===== config.mk =====
export PLATFORM = asap7
export DESIGN_NAME = otter_fetch_stage
export DESIGN_NICKNAME = d
export VERILOG_FILES = /design/src/rtl/otter_fetch_stage.sv
export SDC_FILE = /design/constraint.sdc
export NUM_CORES = 1
export LEC_CHECK = 0
export BUFFER_PORTS_ARGS = -buffer_cell BUFx2_ASAP7_75t_R
export CORE_MARGIN = 3
export CORE_UTILIZATION = 42
export CORNER = BC
export DETAILED_ROUTE_END_ITERATION = 8
export GPL_TIMING_DRIVEN = 1
export HOLD_SLACK_MARGIN = 8.0
export PLACE_DENSITY_LB_ADDON = 0.15
export SYNTH_ARGS = -nofsm -noshare
export SYNTH_HDL_FRONTEND = slang
export SYNTH_SLANG_ARGS = --single-unit

===== constraint.sdc =====
# times in ps, capacitances in fF
create_clock -name clk -period 190 [get_ports clk]
set_input_delay 19 -clock clk [delete_from_list [all_inputs] [get_ports clk]]
set_output_delay 19 -clock clk [all_outputs]
set_load 10 [all_outputs]

===== src/rtl/otter_fetch_stage.sv =====
// OTTER RV32I instruction-fetch stage: owns the fetch PC, issues in-order imem requests,
// buffers responses and drives the IF/DE pipeline register with stall and redirect handling.
module otter_fetch_stage #(
  parameter logic [31:0] RESET_VEC = 32'h0000_0000,
  parameter int          BUF_DEPTH = 2,
  parameter logic [31:0] NOP_INSTR = 32'h0000_0013
) (
  input  logic        clk,
  input  logic        rst_n,
  output logic        imem_req,
  output logic [31:0] imem_addr,
  input  logic        imem_gnt,
  input  logic        imem_rvalid,
  input  logic [31:0] imem_rdata,
  input  logic        stall_de,
  input  logic        redirect,
  input  logic [31:0] redirect_pc,
  output logic        if_de_valid,
  output logic [31:0] if_de_pc,
  output logic [31:0] if_de_ir
);

  localparam int              CW       = $clog2(BUF_DEPTH + 1);
  localparam int              PW       = (BUF_DEPTH > 1) ? $clog2(BUF_DEPTH) : 1;
  localparam logic [CW:0]     DEPTH_C  = (CW + 1)'(BUF_DEPTH);
  localparam logic [CW-1:0]   FULL_C   = CW'(BUF_DEPTH);
  localparam logic [PW-1:0]   PTR_LAST = PW'(BUF_DEPTH - 1);

  logic [31:0]   r_fetch_pc;
  logic [CW-1:0] r_out;
  logic [CW-1:0] r_drop;

  logic [31:0]   r_pcq [BUF_DEPTH];
  logic [PW-1:0] r_pcq_wr;
  logic [PW-1:0] r_pcq_rd;

  logic [31:0]   r_fq_pc [BUF_DEPTH];
  logic [31:0]   r_fq_ir [BUF_DEPTH];
  logic [PW-1:0] r_fq_wr;
  logic [PW-1:0] r_fq_rd;
  logic [CW-1:0] r_fq_cnt;

  logic          r_vld_p1;
  logic [31:0]   r_pc_p1;
  logic [31:0]   r_ir_p1;

  logic          w_credit;
  logic          w_hs;
  logic          w_rsp;
  logic          w_drop;
  logic          w_keep;
  logic [CW-1:0] w_out_nxt;
  logic          w_fq_empty;
  logic          w_fq_push;
  logic          w_fq_pop;
  logic [31:0]   w_keep_pc;

  function automatic logic [PW-1:0] ptr_inc(input logic [PW-1:0] p);
    return (p == PTR_LAST) ? '0 : p + PW'(1);
  endfunction

  // Outstanding requests plus buffered responses never exceed the FIFO depth,
  // so every response that is kept always has a free FIFO slot.
  assign w_credit  = ({1'b0, r_out} + {1'b0, r_fq_cnt}) < DEPTH_C;
  assign imem_req  = rst_n & ~redirect & w_credit;
  assign imem_addr = r_fetch_pc;
  assign w_hs      = imem_req & imem_gnt;

  // A response with nothing outstanding (e.g. a straggler from before reset) is ignored.
  assign w_rsp      = imem_rvalid & (r_out != '0);
  assign w_drop     = w_rsp & (r_drop != '0);
  assign w_keep     = w_rsp & (r_drop == '0);
  assign w_out_nxt  = r_out + CW'(w_hs) - CW'(w_rsp);
  assign w_keep_pc  = r_pcq[r_pcq_rd];

  assign w_fq_empty = (r_fq_cnt == '0);
  assign w_fq_pop   = ~redirect & ~stall_de & ~w_fq_empty;
  assign w_fq_push  = ~redirect & w_keep & (stall_de | ~w_fq_empty);

  always_ff @(posedge clk or negedge rst_n) begin
    if (!rst_n) begin
      r_fetch_pc <= RESET_VEC;
      r_out      <= '0;
      r_drop     <= '0;
      r_pcq_wr   <= '0;
      r_pcq_rd   <= '0;
      r_fq_wr    <= '0;
      r_fq_rd    <= '0;
      r_fq_cnt   <= '0;
    end else begin
      r_out <= w_out_nxt;
      if (redirect) begin
        // Everything still in flight after this edge belongs to the old path.
        r_fetch_pc <= redirect_pc & 32'hFFFF_FFFC;
        r_drop     <= w_out_nxt;
        r_pcq_wr   <= '0;
        r_pcq_rd   <= '0;
        r_fq_wr    <= '0;
        r_fq_rd    <= '0;
        r_fq_cnt   <= '0;
      end else begin
        if (w_hs) begin
          r_fetch_pc <= r_fetch_pc + 32'd4;
          r_pcq_wr   <= ptr_inc(r_pcq_wr);
        end
        if (w_drop)    r_drop   <= r_drop - CW'(1);
        if (w_keep)    r_pcq_rd <= ptr_inc(r_pcq_rd);
        if (w_fq_push) r_fq_wr  <= ptr_inc(r_fq_wr);
        if (w_fq_pop)  r_fq_rd  <= ptr_inc(r_fq_rd);
        r_fq_cnt <= r_fq_cnt + CW'(w_fq_push) - CW'(w_fq_pop);
      end
    end
  end

  always_ff @(posedge clk) begin
    if (w_hs) r_pcq[r_pcq_wr] <= r_fetch_pc;
    if (w_fq_push) begin
      r_fq_pc[r_fq_wr] <= w_keep_pc;
      r_fq_ir[r_fq_wr] <= imem_rdata;
    end
  end

  // IF/DE boundary: FIFO head first, then same-cycle bypass, otherwise a bubble.
  always_ff @(posedge clk or negedge rst_n) begin
    if (!rst_n) begin
      r_vld_p1 <= 1'b0;
      r_pc_p1  <= 32'h0;
      r_ir_p1  <= NOP_INSTR;
    end else if (redirect) begin
      r_vld_p1 <= 1'b0;
      r_ir_p1  <= NOP_INSTR;
    end else if (!stall_de) begin
      if (!w_fq_empty) begin
        r_vld_p1 <= 1'b1;
        r_pc_p1  <= r_fq_pc[r_fq_rd];
        r_ir_p1  <= r_fq_ir[r_fq_rd];
      end else if (w_keep) begin
        r_vld_p1 <= 1'b1;
        r_pc_p1  <= w_keep_pc;
        r_ir_p1  <= imem_rdata;
      end else begin
        r_vld_p1 <= 1'b0;
        r_ir_p1  <= NOP_INSTR;
      end
    end
  end

  assign if_de_valid = r_vld_p1;
  assign if_de_pc    = r_pc_p1;
  assign if_de_ir    = r_ir_p1;

  a_no_fifo_overflow: assert property (@(posedge clk) disable iff (!rst_n)
    !(w_keep && (r_fq_cnt == FULL_C)));

endmodule


==> run_results.csv, run 1 <==
group,metric,value,unit
outcome,status,"complete, but fails checks",
outcome,failed_checks,"negative setup slack",
finish,layout_common_cells,"391 x BUFx2, 217 x AO21x1, 190 x INVx1, 184 x DFFHQNx1, 135 x NAND2x1",
clocking,cts_root_buf,"BUFx8",
clocking,cts_buffers,17,
critical_path,endpoint_kind,"register",
critical_path,worstPathCellList,"NAND2x1, AND4x2, BUFx6f, BUFx6f, AND3x4, BUFx12f, NOR2x2, AO21x1",
floorplan,rows,79,
timing,maxSlewHeadroom,29.23,%
finish,nFillCells,2385,
timing,fmax,4590,MHz
critical_path,crit_buf_inv,3,
critical_path,arrival,277,ps
floorplan,ios,168,
finish,area_growth,36.24,%
finish,fin_nets,2191,
critical_path,cp_slowest_cell,"DFFASRHQNx1",
finish,final-instance-count-excl-fill,2289,
timing,whs,11.56,ps
routing,wl_m3,2659,um
routing,avgViaCountPerCell,7.150,
placement,dpl.cell_count,1920,
critical_path,critPathTopFamily,"simple AND/OR/NAND/NOR gates",
clocking,cts_tree,"built",
floorplan,die_area,769.5,sq um
placement,hpwl,3426,um
clocking,clkTransAtPathRegs,14,ps
routing,wl_m2,2173,um
critical_path,r2r_slack,-28,ps
critical_path,worstSetupStartpointType,"register",
global_route,grt_usage,8.230,%
floorplan,fp.dieW,27.74,um
yosys,yosysSeqAreaShare,46.70,%
placement,gp_congestion,0.5408,
global_route,overflow,0,
critical_path,worstSetupPathType,"reg2reg",
placement,pre_cts_ws,-30.11,ps
flow_run,cap_violations,0,
timing,hold_viol_final,0,
routing,vias,16366,
critical_path,slowest_delay,49,ps
yosys,yosysWarnings,1,
global_route,grt_pass1_wl,8243,um
routing,dr.pass1.iters,4,
timing,rsz0062_at_grt,"yes",
finish,postLayoutCoreUtil,58.41,%
yosys,syn_area_per_cell,0.1316,sq um
clocking,cts_max_level,1,
pwr,power.density,38890,nW/um^2
timing,setup-violations-final,297,
finish,final_common_cell,"BUFx2",
floorplan,fp.coreArea,463.0,sq um
clocking,cts_buffer_depth,3,
yosys,synth_cell_types,38,
routing,ant_nets,0,
routing,routed_wl,5582,um
global_route,grt_pass1_vias,14616,
timing,worst_slack,-27.86,ps
hold_path,worstHoldPathType,"in2reg",
routing,m4_length,612,um
yosys,syn_area,198.5,sq um
clocking,clk_latency,65,ps
timing,finalClockSkew,6.393,ps
yosys,ys_ff_latch,287,
routing,drc,0,
clocking,cts.sinks,287,
yosys,synth_cells,1508,
pwr,p_leak,182.1,nW
timing,min_period,217.9,ps
timing,drv_slew,0,
critical_path,required,249,ps
timing,fin_crit_sh,114.7,%
pwr,vdd_ir_drop_max,0.01904,V
finish,drive_gt1_share,45.33,%
routing,drt_iter0_drc,299,
floorplan,die_y,27.74,um
critical_path,critPathMaxFanout,5,
finish,antennaDiodeCount,0,
floorplan,initial_core_util,42.87,%
global_route,grt_max_degree,69,
placement,port_buffers,161,
timing,worstMarginPinSlew,226.5,ps
critical_path,cp_common_cell,"BUFx6f",
routing,wl_per_cell,2.439,um
[tightest hold or removal path, stage by stage]
cell and delay, ps:
BUFx2 10, BUFx2 14, BUFx2 15, BUFx3 13, BUFx2 12, AOI211x1 6
[power by group]
part	internal (W)	switching [W]	total, W
registers	0.00347	0.000625	0.00410
logic	0.00235	0.00234	0.00469
clock network	0.000874	0.000855	0.00173
[worst paths after layout]
check | startpoint | to | depth (start not counted)
max | r_out[1]$_DFF_PN0_ | r_fq_pc[0][7]$_DFFE_PP_ | 8
min | redirect | r_fq_cnt[0]$_DFF_PN0_ | 6
max reg2reg | r_out[1]$_DFF_PN0_ | r_fq_pc[0][7]$_DFFE_PP_ | 8
min reg2reg | if_de_valid$_DFFE_PN0P_ | if_de_valid$_DFFE_PN0P_ | 1
max in group asynchronous | rst_n | imem_addr[10]$_DFFE_PN0P_ | 5
min in group asynchronous | rst_n | r_pcq_rd$_DFFE_PN0P_ | 5
[what timing repair did]
action	in CTS	in global routing
hold buffers	240	0
setup endpoints to repair	289	312
endpoints found under the hold margin	171	0
pin swaps	46	41
setup buffers	38	13
resized for setup	190	142
gates cloned	43	13
[cells in the mapped netlist]
library cell	instances	share of area [%]
AO21x1	217	9.6
INVx1	199	4.4
DFFHQNx1	184	27
NAND2x1	160	7.1
OA21x2	131	6.7
BUFx2	107	3.9
DFFASRHQNx1	103	20
NOR2x1	75	3.3
AND4x1	64	3.3
OA211x2	63	3.7
OR3x1	49	2.2
AO22x1	34	2.2
AO32x1	18	1.1
AND2x2	17	0.75
BUFx3	17	0.75
OR4x1	8	0.41
AO221x1	6	0.44
OAI21x1	6	0.35
XNOR2x2	6	0.48
AND3x1	5	0.22
AND5x1	4	0.24
OR2x2	4	0.18
OR5x1	4	0.24
AOI211x1	3	0.26
AOI22x1	3	0.22
NOR3x1	3	0.24
OR4x2	3	0.18
AO222x2	2	0.18
BUFx6f	2	0.15
OR2x4	2	0.12
OR3x2	2	0.10
AO21x2	1	0.051
AOI21x1	1	0.059
NAND2x2	1	0.073
NAND3x1	1	0.081
OAI22x1	1	0.073
TIEHIx1	1	0.022
TIELOx1	1	0.022
[registers in the layout, indices dropped and copies added (netlist names), 30 cells and up]
register and flops:
if_de_ir 32, if_de_pc 30, imem_addr 30, r_fq_ir 64, r_fq_pc 60, r_pcq 60
[through the flow]
step | total power (W) | setup TNS [ps] | cell area, sq um
CTS | 0.01024 | -3846 | 262.9
global route | 0.01082 | -6727 | 270.5
floorplan | 0.007365 | -1902 | 205.1
global placement | 0.008028 | -2801 | 222.6
detailed placement | 0.008057 | -3103 | 222.6
finish | 0.01052 | -5300 | 270.5
[cell type report]
cell class / instances / area [sq um] / area share (%)
Tap cell: 158 / 4.607 / 1.704
Sequential cell: 287 / 92.70 / 34.27
Timing Repair Buffer: 611 / 60.03 / 22.19
Clock buffer: 23 / 5.847 / 2.162
Clock inverter: 6 / 0.8165 / 0.3019
Inverter: 199 / 8.835 / 3.267
Tie cell: 107 / 4.680 / 1.730
Multi-Input combinational cell: 898 / 92.95 / 34.37
[per-layer routing]
metal,track usage (%),share of wire (%),vias up
M7,0.05101,0.072,-
M6,0.007852,0,2
M5,1.333,2.4,2
M4,2.583,11,101
M3,16.50,48,951
M2,19.47,39,9103
M1,-,-,6207
[logic make-up (layout without fill, tap and decap cells)]
family	Yosys count	count (layout)	share of synthesized area [%]
compound gates	486	486	24.94
simple gates	402	406	18.63
buf+inv	325	839	9.210
flops	287	287	46.70
xor+xnor	6	6	0.4847
other cells	2	107	0.04407
No activity file was read; power rests on OpenSTA's default activity.
==> run 2: changes to the inputs <==
CELL_PAD_IN_SITES_DETAIL_PLACEMENT = 1   (was unset)
CELL_PAD_IN_SITES_GLOBAL_PLACEMENT = 1   (was unset)
PLACE_DENSITY = 0.88   (was unset)
PLACE_DENSITY_LB_ADDON = unset   (was 0.15)
==> run 2 against run 1 <==
  * Register-to-register slack got worse by 9.8 ps
  * Setup slack worse by 9.8 ps
  * Wire length up 34%
  * Fmax decreased by 4.3%
  * Non-clock buffer count is 16 higher
  * Critical path depth decreased by 3
  * Critical path type unchanged
  * The flow still finishes with violations (negative setup slack)
  * Largest power group unchanged
  * Clock skew grew 2.2 ps
==> run_results.csv, run 2 (synthesized netlist as in run 1, its figures left out) <==
group,metric,value,unit
routing,wl_per_cell,3.246,um
finish,drive_gt1_share,47.69,%
routing,wl_m3,4045,um
finish,fin_nets,2207,
global_route,overflow,0,
floorplan,initial_core_util,42.87,%
finish,postLayoutCoreUtil,59.03,%
routing,routed_wl,7483,um
timing,setup_tns,-5721,ps
global_route,grt_usage,10.56,%
timing,worst_slack,-37.68,ps
placement,hpwl,3725,um
global_route,grt_max_degree,68,
critical_path,critPathMaxFanout,8,
clocking,cts_max_level,1,
placement,gp_congestion,0.5411,
finish,area_growth,37.68,%
clocking,clkTransAtPathRegs,24,ps
clocking,cts.sinks,287,
clocking,clk_latency,68,ps
floorplan,fp.coreArea,463.0,sq um
routing,dr.pass1.iters,4,
floorplan,rows,79,
floorplan,ios,168,
outcome,failed_checks,"negative setup slack",
routing,ant_nets,0,
timing,drv_slew,0,
routing,avgViaCountPerCell,7.797,
placement,port_buffers,161,
timing,min_period,227.7,ps
critical_path,arrival,287,ps
timing,setup-violations-final,292,
finish,reg_top3,"r_fq_ir x64, r_fq_pc x60, r_pcq x60",
timing,hold_viol_final,0,
global_route,grt_pass1_wl,10330,um
finish,antennaDiodeCount,0,
timing,finalClockSkew,8.613,ps
clocking,cts_buffers,17,
finish,largest_reg_flops,64,
finish,final_common_cell,"BUFx2",
critical_path,worstSetupStartpointType,"register",
pwr,p_leak,186.0,nW
timing,worstMarginPinSlew,163.6,ps
hold_path,worstHoldPathType,"in2async",
routing,m4_length,836,um
critical_path,worstSetupPathType,"reg2reg",
timing,whs,8.365,ps
pwr,vdd_ir_drop_max,0.02027,V
floorplan,fp.dieW,27.74,um
clocking,cts_tree,"built",
routing,drt_iter0_drc,469,
clocking,cts_root_buf,"BUFx8",
finish,nFillCells,3192,
critical_path,endpoint_kind,"register",
floorplan,die_area,769.5,sq um
placement,place_area,223.3,sq um
timing,rsz0062_at_grt,"yes",
finish,fin_area,273.3,sq um
timing,fmax,4392,MHz
floorplan,die_y,27.74,um
finish,largest_register,"r_fq_ir",
routing,drc,0,
pwr,power.density,39480,nW/um^2
flow_run,cap_violations,0,
clocking,cts_buffer_depth,3,
routing,wl_m2,2312,um
timing,fin_crit_sh,119.8,%
critical_path,required,250,ps
outcome,status,"complete, but fails checks",
global_route,grt_pass1_vias,16893,
timing,maxSlewHeadroom,48.87,%
routing,vias,17972,
finish,layout_common_cells,"378 x BUFx2, 217 x AO21x1, 184 x DFFHQNx1, 174 x INVx1, 131 x OA21x2",
==> run 2: cell count changes in the layout (fill, tap and decap cells not counted), moves of 9 or more <==
cell     delta
BUFx12f     -9
BUFx2      -13
BUFx3      +41
BUFx6f     +11
INVx1      -16
INVx2       +9
NAND2x1    -31
NAND2x2    +32
==> run 2: worst paths after layout <==
path                                          start                        end  slack (ps)  cells after the start
setup / recovery           imem_addr[7]$_DFFE_PN0P_  imem_addr[25]$_DFFE_PN0P_         -38                      5
hold / removal                                rst_n  imem_addr[25]$_DFFE_PN0P_           8                      4
setup reg to reg           imem_addr[7]$_DFFE_PN0P_  imem_addr[25]$_DFFE_PN0P_         -38                      5
hold reg to reg             if_de_valid$_DFFE_PN0P_    if_de_valid$_DFFE_PN0P_          41                      1
max in group asynchronous                     rst_n    if_de_ir[0]$_DFFE_PN1P_          84                      5
min in group clk                    redirect_pc[10]  imem_addr[10]$_DFFE_PN0P_           9                      6
==> run 2: per-stage QoR <==
| step | instances | total power [W] | worst slack [ps] |
|---|---|---|---|
| floorplan | 1613 | 0.007365 | -25.31 |
| global placement | 1922 | 0.008005 | -24.43 |
| detailed placement | 1922 | 0.008094 | -30.22 |
| CTS | 2290 | 0.01032 | -23.61 |
| global route | 2305 | 0.01101 | -37.51 |
| finish | 2305 | 0.01079 | -37.68 |
==> run 2: where the power goes <==
| part | internal (W) | total (W) | switching (W) |
|---|---|---|---|
| Sequential | 0.00347 | 0.00418 | 0.000714 |
| Clock | 0.000870 | 0.00173 | 0.000865 |
| Combinational | 0.00235 | 0.00487 | 0.00252 |
==> run 2: layout make-up <==
| class | instances | area, sq um | area share [%] |
|---|---|---|---|
| Clock inverter | 3 | 0.3645 | 0.1334 |
| Timing Repair Buffer | 627 | 61.05 | 22.33 |
| Inverter | 199 | 9.229 | 3.377 |
| Clock buffer | 26 | 5.963 | 2.182 |
| Multi-Input combinational cell | 898 | 94.74 | 34.66 |
| Tap cell | 158 | 4.607 | 1.686 |
| Sequential cell | 287 | 92.70 | 33.91 |
| Tie cell | 107 | 4.680 | 1.712 |
==> run 2: timing repair <==
action	in CTS	in global routing
endpoints found under the hold margin	214	0
pin swaps	77	33
setup endpoints to repair	305	312
cloned	44	1
hold buffers	242	0
setup buffers	58	32
gates resized for setup	259	144
==> run 2: routing by layer <==
metal	global-route usage, %	share of wire [%]	vias to the layer above
M1	-	-	6239
M2	20.72	31	10044
M3	24.23	54	1475
M4	3.126	11	212
M5	2.620	3.8	2
M6	0	0	0
M7	0	0	-
==> run 2: critical path, stage by stage, from the launching register on <==
cell and delay, ps:
DFFASRHQNx1 48, OR4x2 36, OR5x2 46, OR3x1 32
AO21x1 21, AO222x2 31
==> run 3: changes to the inputs <==
PLACE_DENSITY = unset   (was 0.88)
PLACE_DENSITY_LB_ADDON = 0.1   (was unset)
==> run 3 against run 2 <==
  * The run still ends with negative setup slack unresolved
  * Via count decreased by 9.3%
  * Non-clock buffer count decreased by 20
  * Sequential power decreased by 3%
  * Global-route usage decreased by 2.3 points
==> run_results.csv, run 3 (synthesized netlist as in run 1, its figures left out) <==
group,metric,value,unit
outcome,status,"complete, but fails checks",
outcome,failed_checks,"negative setup slack",
finish,layout_common_cells,"377 x BUFx2, 217 x AO21x1, 184 x DFFHQNx1, 174 x INVx1, 131 x OA21x2",
floorplan,ios,168,
placement,dpl.cell_count,1941,
critical_path,crit_path_end,"r_fq_pc[0][10]$_DFFE_PP_",
critical_path,r2r-end,"r_fq_pc[0][10]$_DFFE_PP_",
floorplan,die_area,769.5,sq um
routing,dr.pass1.iters,4,
clocking,clk_latency,67,ps
pwr,comb_power_share,43.9,%
floorplan,die_y,27.74,um
global_route,grt_pass1_wl,8345,um
pwr,power.switching,0.003720,W
clocking,cts_buffers,17,
critical_path,cp_slowest_cell,"DFFASRHQNx1",
finish,final_common_cell,"BUFx2",
critical_path,worstSetupStartpointType,"register",
floorplan,fp.coreArea,463.0,sq um
routing,avgViaCountPerCell,7.138,
finish,largest_reg_flops,64,
floorplan,fp.dieW,27.74,um
clocking,cts_max_level,1,
clocking,cts_buffer_depth,3,
finish,final-instance-count-excl-fill,2284,
timing,hold_viol_final,0,
critical_path,worstPathCellList,"BUFx3, NAND2x1, AND4x2, BUFx6f, AND3x4, BUFx6f, NOR2x1, AO21x1",
finish,drive_gt1_share,44.54,%
clocking,cts.sinks,287,
timing,fmax,4605,MHz
routing,wl_m3,2741,um
critical_path,slowest_delay,44,ps
clocking,cts_tree,"built",
global_route,overflow,0,
timing,worst_slack,-27.16,ps
timing,worstMarginPinSlew,292.7,ps
critical_path,critPathMaxFanout,10,
clocking,cts_root_buf,"BUFx8",
placement,pre_cts_ws,-25.55,ps
floorplan,rows,79,
global_route,grt_pass1_vias,14936,
clocking,clkTransAtPathRegs,14,ps
routing,drt_iter0_drc,283,
routing,ant_nets,0,
flow_run,cap_violations,0,
critical_path,arrival,277,ps
placement,gp_congestion,0.5433,
critical_path,endpoint_kind,"register",
routing,wl_per_cell,2.519,um
timing,whs,12.80,ps
finish,postLayoutCoreUtil,57.48,%
placement,port_buffers,161,
timing,rsz0062_at_grt,"yes",
pwr,p_int,0.006699,W
pwr,clkPwrFrac,17.3,%
routing,vias,16304,
timing,setup-violations-final,285,
critical_path,r2r-start,"r_out[0]$_DFF_PN0_",
critical_path,cp_common_cell,"BUFx6f",
finish,reg_top3,"r_fq_ir x64, r_fq_pc x60, r_pcq x60",
routing,wl_m2,2315,um
pwr,power.share.sequential,38.8,%
timing,fin_crit_sh,114.3,%
routing,drc,0,
timing,drv_slew,0,
finish,fin_nets,2186,
finish,antennaDiodeCount,0,
global_route,grt_usage,8.263,%
timing,finalClockSkew,6.672,ps
hold_path,worstHoldPathType,"in2reg",
floorplan,initial_core_util,42.87,%
critical_path,r2r_cells,8,
placement,hpwl,3672,um
pwr,switching_share,35.70,%
critical_path,r2r_slack,-27,ps
finish,nFillCells,3342,
finish,largest_register,"r_fq_ir",
finish,area_growth,34.06,%
critical_path,cp-startpoint,"r_out[0]$_DFF_PN0_",
timing,min_period,217.2,ps
critical_path,required,250,ps
critical_path,worstSetupPathType,"reg2reg",
pwr,p_leak,175.5,nW
routing,routed_wl,5754,um
routing,m4_length,513,um
global_route,grt_max_degree,77,
pwr,vdd_ir_drop_max,0.01619,V
routing,highest_layer,"M5",
pwr,power.density,39150,nW/um^2
timing,maxSlewHeadroom,8.546,%
run 3: critical path: cells and delay by family, from the launching register on:
| kind | cells | cell delay (ps) |
|---|---|---|
| buf+inv | 3 | 55 |
| simple gates | 4 | 84 |
| compound gates | 1 | 16 |
| flops | 1 | 44 |
run 3: power by group through the flow:
stage	logic [W]	clock network, W	registers [W]
6_report	0.00458	0.00180	0.00404
5_1_grt	0.00478	0.00187	0.00409
4_1_cts	0.00432	0.00182	0.00402
3_5_place_dp	0.00407	0	0.00407
3_3_place_gp	0.00404	0	0.00406
2_1_floorplan	0.00335	0	0.00402
run 3: cell type report:
class	count	area (sq um)	share of cell area (%)
Clock buffer	26	6.634	2.493
Clock inverter	3	0.2041	0.07670
Sequential cell	287	92.70	34.83
Tie cell	107	4.680	1.759
Tap cell	158	4.607	1.731
Inverter	199	9.069	3.407
Multi-Input combinational cell	897	91.24	34.28
Timing Repair Buffer	607	57.01	21.42
run 3: per-layer routing:
metal  vias to the layer above  GRT usage (%)
M6                           0              0
M2                        9179          19.59
M1                        6194              -
M5                           0          1.691
M4                         131          2.423
M3                         800          16.41
M7                           -              0
run 3: worst min path at each step:
stage,startpoint,to,slack [ps],cells past startpoint
2_1_floorplan,rst_n,if_de_ir[0]$_DFFE_PN1P_,-7,0
3_3_place_gp,redirect_pc[18],imem_addr[18]$_DFFE_PN0P_,35,2
3_5_place_dp,redirect_pc[18],imem_addr[18]$_DFFE_PN0P_,35,2
4_1_cts,redirect_pc[26],imem_addr[26]$_DFFE_PN0P_,9,6
5_1_grt,redirect_pc[22],imem_addr[22]$_DFFE_PN0P_,9,6
6_report,redirect_pc[14],imem_addr[14]$_DFFE_PN0P_,13,6
run 3: what timing repair did:
action,in CTS,in global routing
hold buffers,239,0
endpoints found under the setup margin,307,313
setup buffers,21,28
pin swaps,40,17
endpoints found under the hold margin,205,0
resized for setup,91,153
cloned,11,17
run 3: per-stage QoR:
step	total power (W)	area, sq um	TNS (ps)
floorplan	0.007365	205.1	-1902
global placement	0.008099	225.2	-3394
detailed placement	0.008142	225.2	-3984
CTS	0.01015	256.4	-3786
global route	0.01073	266.1	-6556
finish	0.01042	266.1	-5082
